<file path="config.mk">
export PLATFORM = asap7
export DESIGN_NAME = data_mem_arbiter
export DESIGN_NICKNAME = d
export VERILOG_FILES = /design/src/rtl/data_mem_arbiter.sv
export SDC_FILE = /design/constraint.sdc
export NUM_CORES = 1
export LEC_CHECK = 0
export ABC_AREA = 1
export BUFFER_PORTS_ARGS = -buffer_cell BUFx3_ASAP7_75t_R
export CORE_MARGIN = 0.5
export CORE_UTILIZATION = 46
export CORNER = TC
export CTS_CLUSTER_SIZE = 24
export DETAILED_ROUTE_END_ITERATION = 10
export GPL_ROUTABILITY_DRIVEN = 0
export HOLD_SLACK_MARGIN = 2.0
export PLACE_DENSITY_LB_ADDON = 0.05
export SKIP_CTS_REPAIR_TIMING = 1
export SYNTH_ARGS = -nofsm -noshare
export SYNTH_HDL_FRONTEND = slang
export SYNTH_SLANG_ARGS = --single-unit
</file>
<file path="constraint.sdc">
# times in ps, capacitances in fF
create_clock -name Clock -period 280 [get_ports Clock]
set_input_delay 28 -clock Clock [delete_from_list [all_inputs] [get_ports Clock]]
set_output_delay 28 -clock Clock [all_outputs]
set_load 5 [all_outputs]
</file>
<file path="src/rtl/data_mem_arbiter.sv">
// rtl/data_mem_arbiter.sv - two-port arbiter for the single-port data memory
// Port 0 has priority unless port 1 has waited MAX_WAIT cycles; reads return one cycle after grant.
module data_mem_arbiter #(
    parameter int ADDR_W   = 12,
    parameter int MAX_WAIT = 8
) (
    input  logic              Clock,
    input  logic              Reset_N,
    input  logic              Req_0,
    input  logic [29:0]       Addr_0,
    input  logic              We_0,
    input  logic [31:0]       Data_W_0,
    output logic              Ack_0,
    output logic              Err_0,
    output logic              Rd_Valid_0,
    output logic [31:0]       Data_R_0,
    input  logic              Req_1,
    input  logic [29:0]       Addr_1,
    input  logic              We_1,
    input  logic [31:0]       Data_W_1,
    output logic              Ack_1,
    output logic              Err_1,
    output logic              Rd_Valid_1,
    output logic [31:0]       Data_R_1,
    output logic [ADDR_W-1:0] Mem_Addr,
    output logic              Mem_En_R,
    output logic              Mem_En_W,
    output logic [31:0]       Mem_Data_W,
    input  logic [31:0]       Mem_Data_R
);

    logic        gnt_0, gnt_1;
    logic        oor_0, oor_1;
    logic        p1_prio;
    logic [7:0]  wait_cnt;
    logic        tag_vld, tag_port, tag_err;
    logic [31:0] hold_0, hold_1;

    // Grants are masked during reset so nothing reaches the RAM while Reset_N is low.
    always_comb begin
        oor_0   = |Addr_0[29:ADDR_W];
        oor_1   = |Addr_1[29:ADDR_W];
        p1_prio = Req_1 && (wait_cnt >= 8'(MAX_WAIT));
        gnt_1   = Reset_N & Req_1 & (p1_prio | ~Req_0);
        gnt_0   = Reset_N & Req_0 & ~gnt_1;
        Ack_0   = gnt_0;
        Ack_1   = gnt_1;
        Err_0   = gnt_0 & oor_0;
        Err_1   = gnt_1 & oor_1;
    end

    always_comb begin
        Mem_Addr   = '0;
        Mem_Data_W = '0;
        Mem_En_R   = 1'b0;
        Mem_En_W   = 1'b0;
        if (gnt_0) begin
            Mem_Addr   = Addr_0[ADDR_W-1:0];
            Mem_Data_W = Data_W_0;
            Mem_En_W   = We_0 & ~oor_0;
            Mem_En_R   = ~We_0 & ~oor_0;
        end else if (gnt_1) begin
            Mem_Addr   = Addr_1[ADDR_W-1:0];
            Mem_Data_W = Data_W_1;
            Mem_En_W   = We_1 & ~oor_1;
            Mem_En_R   = ~We_1 & ~oor_1;
        end
    end

    // RAM q is only valid in the return cycle, so the returning port sees it directly
    // and the idle port shows the value captured at its last return.
    always_comb begin
        Rd_Valid_0 = tag_vld & ~tag_port;
        Rd_Valid_1 = tag_vld & tag_port;
        Data_R_0   = hold_0;
        Data_R_1   = hold_1;
        if (Rd_Valid_0) begin
            Data_R_0 = tag_err ? 32'h0 : Mem_Data_R;
        end
        if (Rd_Valid_1) begin
            Data_R_1 = tag_err ? 32'h0 : Mem_Data_R;
        end
    end

    always_ff @(posedge Clock or negedge Reset_N) begin
        if (!Reset_N) begin
            wait_cnt <= '0;
            tag_vld  <= 1'b0;
            tag_port <= 1'b0;
            tag_err  <= 1'b0;
            hold_0   <= '0;
            hold_1   <= '0;
        end else begin
            if (!Req_1 || gnt_1) begin
                wait_cnt <= '0;
            end else if (wait_cnt != 8'hFF) begin
                wait_cnt <= wait_cnt + 8'd1;
            end
            tag_vld  <= (gnt_0 & ~We_0) | (gnt_1 & ~We_1);
            tag_port <= gnt_1;
            tag_err  <= gnt_1 ? oor_1 : oor_0;
            hold_0   <= Data_R_0;
            hold_1   <= Data_R_1;
        end
    end

endmodule

</file>
==> impl_metrics.yaml <==
outcome:
  status: "complete, but fails checks"
  failed_checks: "negative setup slack"
synth:
  synth_comb_area_leader: "simple AND/OR/NAND/NOR gates"
  synth_area_leaders: "DFFASRHQNx1 (46%), AO21x1 (15%), AND3x1 (9.6%), AND2x2 (6.6%), INVx1 (5.7%)"
  ys_warn_count: 1
  yosysMostFrequentCell: "AO21x1"
  synth-xor-area-share: 0.01030
  synth_ff_type: "DFFASRHQNx1"
  ys_ff_latch: 75
  synth_cells: 490
  synth_compound_area_frac: 0.1639
  async_flop_share: 1.000
  synth_area_um2: 62.26
  synth_simple_gate_area_frac: 0.2700
  avgSynthCellArea_um2: 0.1271
  synth.top_cells.by_count: "AO21x1 (110), INVx1 (81), DFFASRHQNx1 (75), AND3x1 (68), AND2x2 (47)"
  seq_area_frac_synth: 0.4567
  yosysUniqueCellTypes: 19
  synth_adder_area_share: 0
  synth_top_area_frac: 0.4567
  synth_top_cell_by_area: "DFFASRHQNx1"
timing:
  final-max-slew-violation-count: 0
  max_freq_ghz: 2.934
  finalCritPeriodShare: 1.217
  rsz0062_at_grt: "true"
  hold_viol_final: 0
  worst_pin_slew_ps: 141.0
  final.min_clock_period_ps: 340.8
  tns_ps: -4857
  fin_hold_ws_ps: 4.356
  fin_worst_skew_ps: 3.937
  max_slew_margin: 0.5593
  setup_slack_ps: -60.82
  finalSetupViolations: 114
run:
  drv_cap: 0
worst_setup_path:
  crit_type: "reg -> out"
  rrSetupSlack_ps: 12
  critPathLaunch: "wait_cnt[6]"
  crit_path_end_kind: "primary output"
  crit_arrival_ps: 313
  r2r-start: "wait_cnt[7]"
  start_kind: "register"
  cp.required_ps: 252
  cp_max_fo: 11
layout:
  antenna_cells: 0
  synthToLayoutAreaGrowth_pct: 67.31
  fin_nets: 1088
  multiInputGateArea_um2: 28.29
  seq_area_um2: 28.43
  drive_above_1_share: 0.5000
  nFillCells: 626
power:
  p_comb_frac: 0.398
  p_sw_frac: 0.3557
  power.share.clock: 0.294
  vdd_ir_drop_max_mv: 3.393
  p_sw_uw: 251.6
  leakagePower_nw: 109.1
  power_density_mw_per_mm2: 6793
  p_int_uw: 455.8
  power_frac_seq: 0.308
route:
  wl_m4_um: 304
  vias: 6329
  viasPerCell: 6.242
  dr.pass1.iters: 4
  wl_m2_um: 561
  routedWlPerCell_um: 2.024
  wl_um: 2052
  drc: 0
  antenna_left: 0
  routed.top_layer: "M5"
  wl_m3_um: 1050
  drt_iter0_markers: 107
hold_path:
  hold_class: "in -> async"
floorplanning:
  core_area_um2: 131.0
  die_y_um: 12.63
  rows: 42
  ioPinCount: 278
  chipWidth_um: 12.63
  dieArea_um2: 159.6
  start_util: 0.4751
clock_network:
  cts_htree_levels: 3
  path_clk_slew_ps: 22
  clkLatencyLatePin_ps: 63
  clockBufferDepth: 2
  cts_tree: "done"
  cts_sinks: 75
  root_buffer: "BUFx4"
  cts-buffers-inserted: 9
placed_design:
  hpwl_um: 1372
  port_buffers: 277
grt:
  grt_first_pass_wirelength_um: 2692
  grt-ovfl-total: 0
  gr-usage-all-layers: 0.1318
  grt_pass1_vias: 5823
  grt_max_degree: 65
-- cells by family after synthesis --
logic type,Yosys count
compound gates,115
xor+xnor,4
buf+inv,111
flops,75
other cells,1
simple gates,184
-- metal layers --
layer,vias up,GRT usage
M7,-,0
M6,0,0
M5,0,0.07096
M4,183,0.07652
M3,652,0.2635
M2,3144,0.2396
M1,2350,-
-- power by group through the flow --
stage	Sequential [mW]	Clock (mW)	Combinational, mW
after floorplan	0.223	0	0.127
after global placement	0.223	0	0.236
after detailed placement	0.224	0	0.237
after CTS	0.218	0.208	0.238
after global routing	0.219	0.219	0.291
final	0.218	0.208	0.282
-- metrics by stage --
step	utilization	cell area, um2	worst slack [ps]	cells	power (mW)
after floorplan	-	65.62	-0.7429	564	0.3493
after global placement	0.6972	91.36	6.852	911	0.4590
after detailed placement	0.6972	91.36	0.8575	911	0.4611
after CTS	0.7101	93.05	-69.88	926	0.6636
after global routing	0.7948	104.2	-71.16	1014	0.7281
final	0.7948	104.2	-60.82	1014	0.7075
-- cell type report --
cell class / count / share of cell area
Timing Repair Buffer: 372 / 0.3400
Sequential cell: 75 / 0.2730
Multi-Input combinational cell: 304 / 0.2716
Inverter: 82 / 0.03709
Tie cell: 75 / 0.03149
Tap cell: 84 / 0.02352
Clock buffer: 14 / 0.01554
Timing Repair inverter: 7 / 0.007139
Clock inverter: 1 / 0.0006999
-- state kept, by name, summed over array words and instances (netlist names) --
register / count
tag_vld: 1
wait_cnt: 8
tag_err: 1
hold_0: 32
tag_port: 1
hold_1: 32
-- path summary, 6_finish.rpt --
path / end / cells past startpoint
max: Mem_Data_W[10] / 8
max in group asynchronous: hold_0[14] / 3
min reg2reg: hold_0[3] / 2
min: hold_1[31] / 3
max reg2reg: wait_cnt[5] / 8
min in group Clock: tag_err / 5
-- placed cells by master, fill, tap and decap left out, types with 3 or more instances in the layout --
master	synthesis	final
BUFx6f	5	25
AND2x2	47	46
BUFx3	1	305
NOR3x1	5	5
BUFx12f	0	8
INVx1	81	77
AO21x1	110	101
NOR2x1	32	29
BUFx2	23	28
NAND3x1	4	4
INVx4	1	4
BUFx4	0	12
AO21x2	0	9
INVx8	0	3
TIEHIx1	1	75
BUFx4f	0	3
AND3x1	68	68
NAND2x1	26	26
NOR2x2	0	3
XOR2x2	4	4
DFFASRHQNx1	75	75
OAI21x1	4	4
-- worst max-delay path, stage by stage (launching register included) --
cell and delay [ps]:
DFFASRHQNx1 71, NAND2x2 20, NOR2x1 14, AOI21x1 17, BUFx6f 23, BUFx4 33, AND2x2 25, AO21x1 18
BUFx3 25
(Power assumes the default switching activity.)
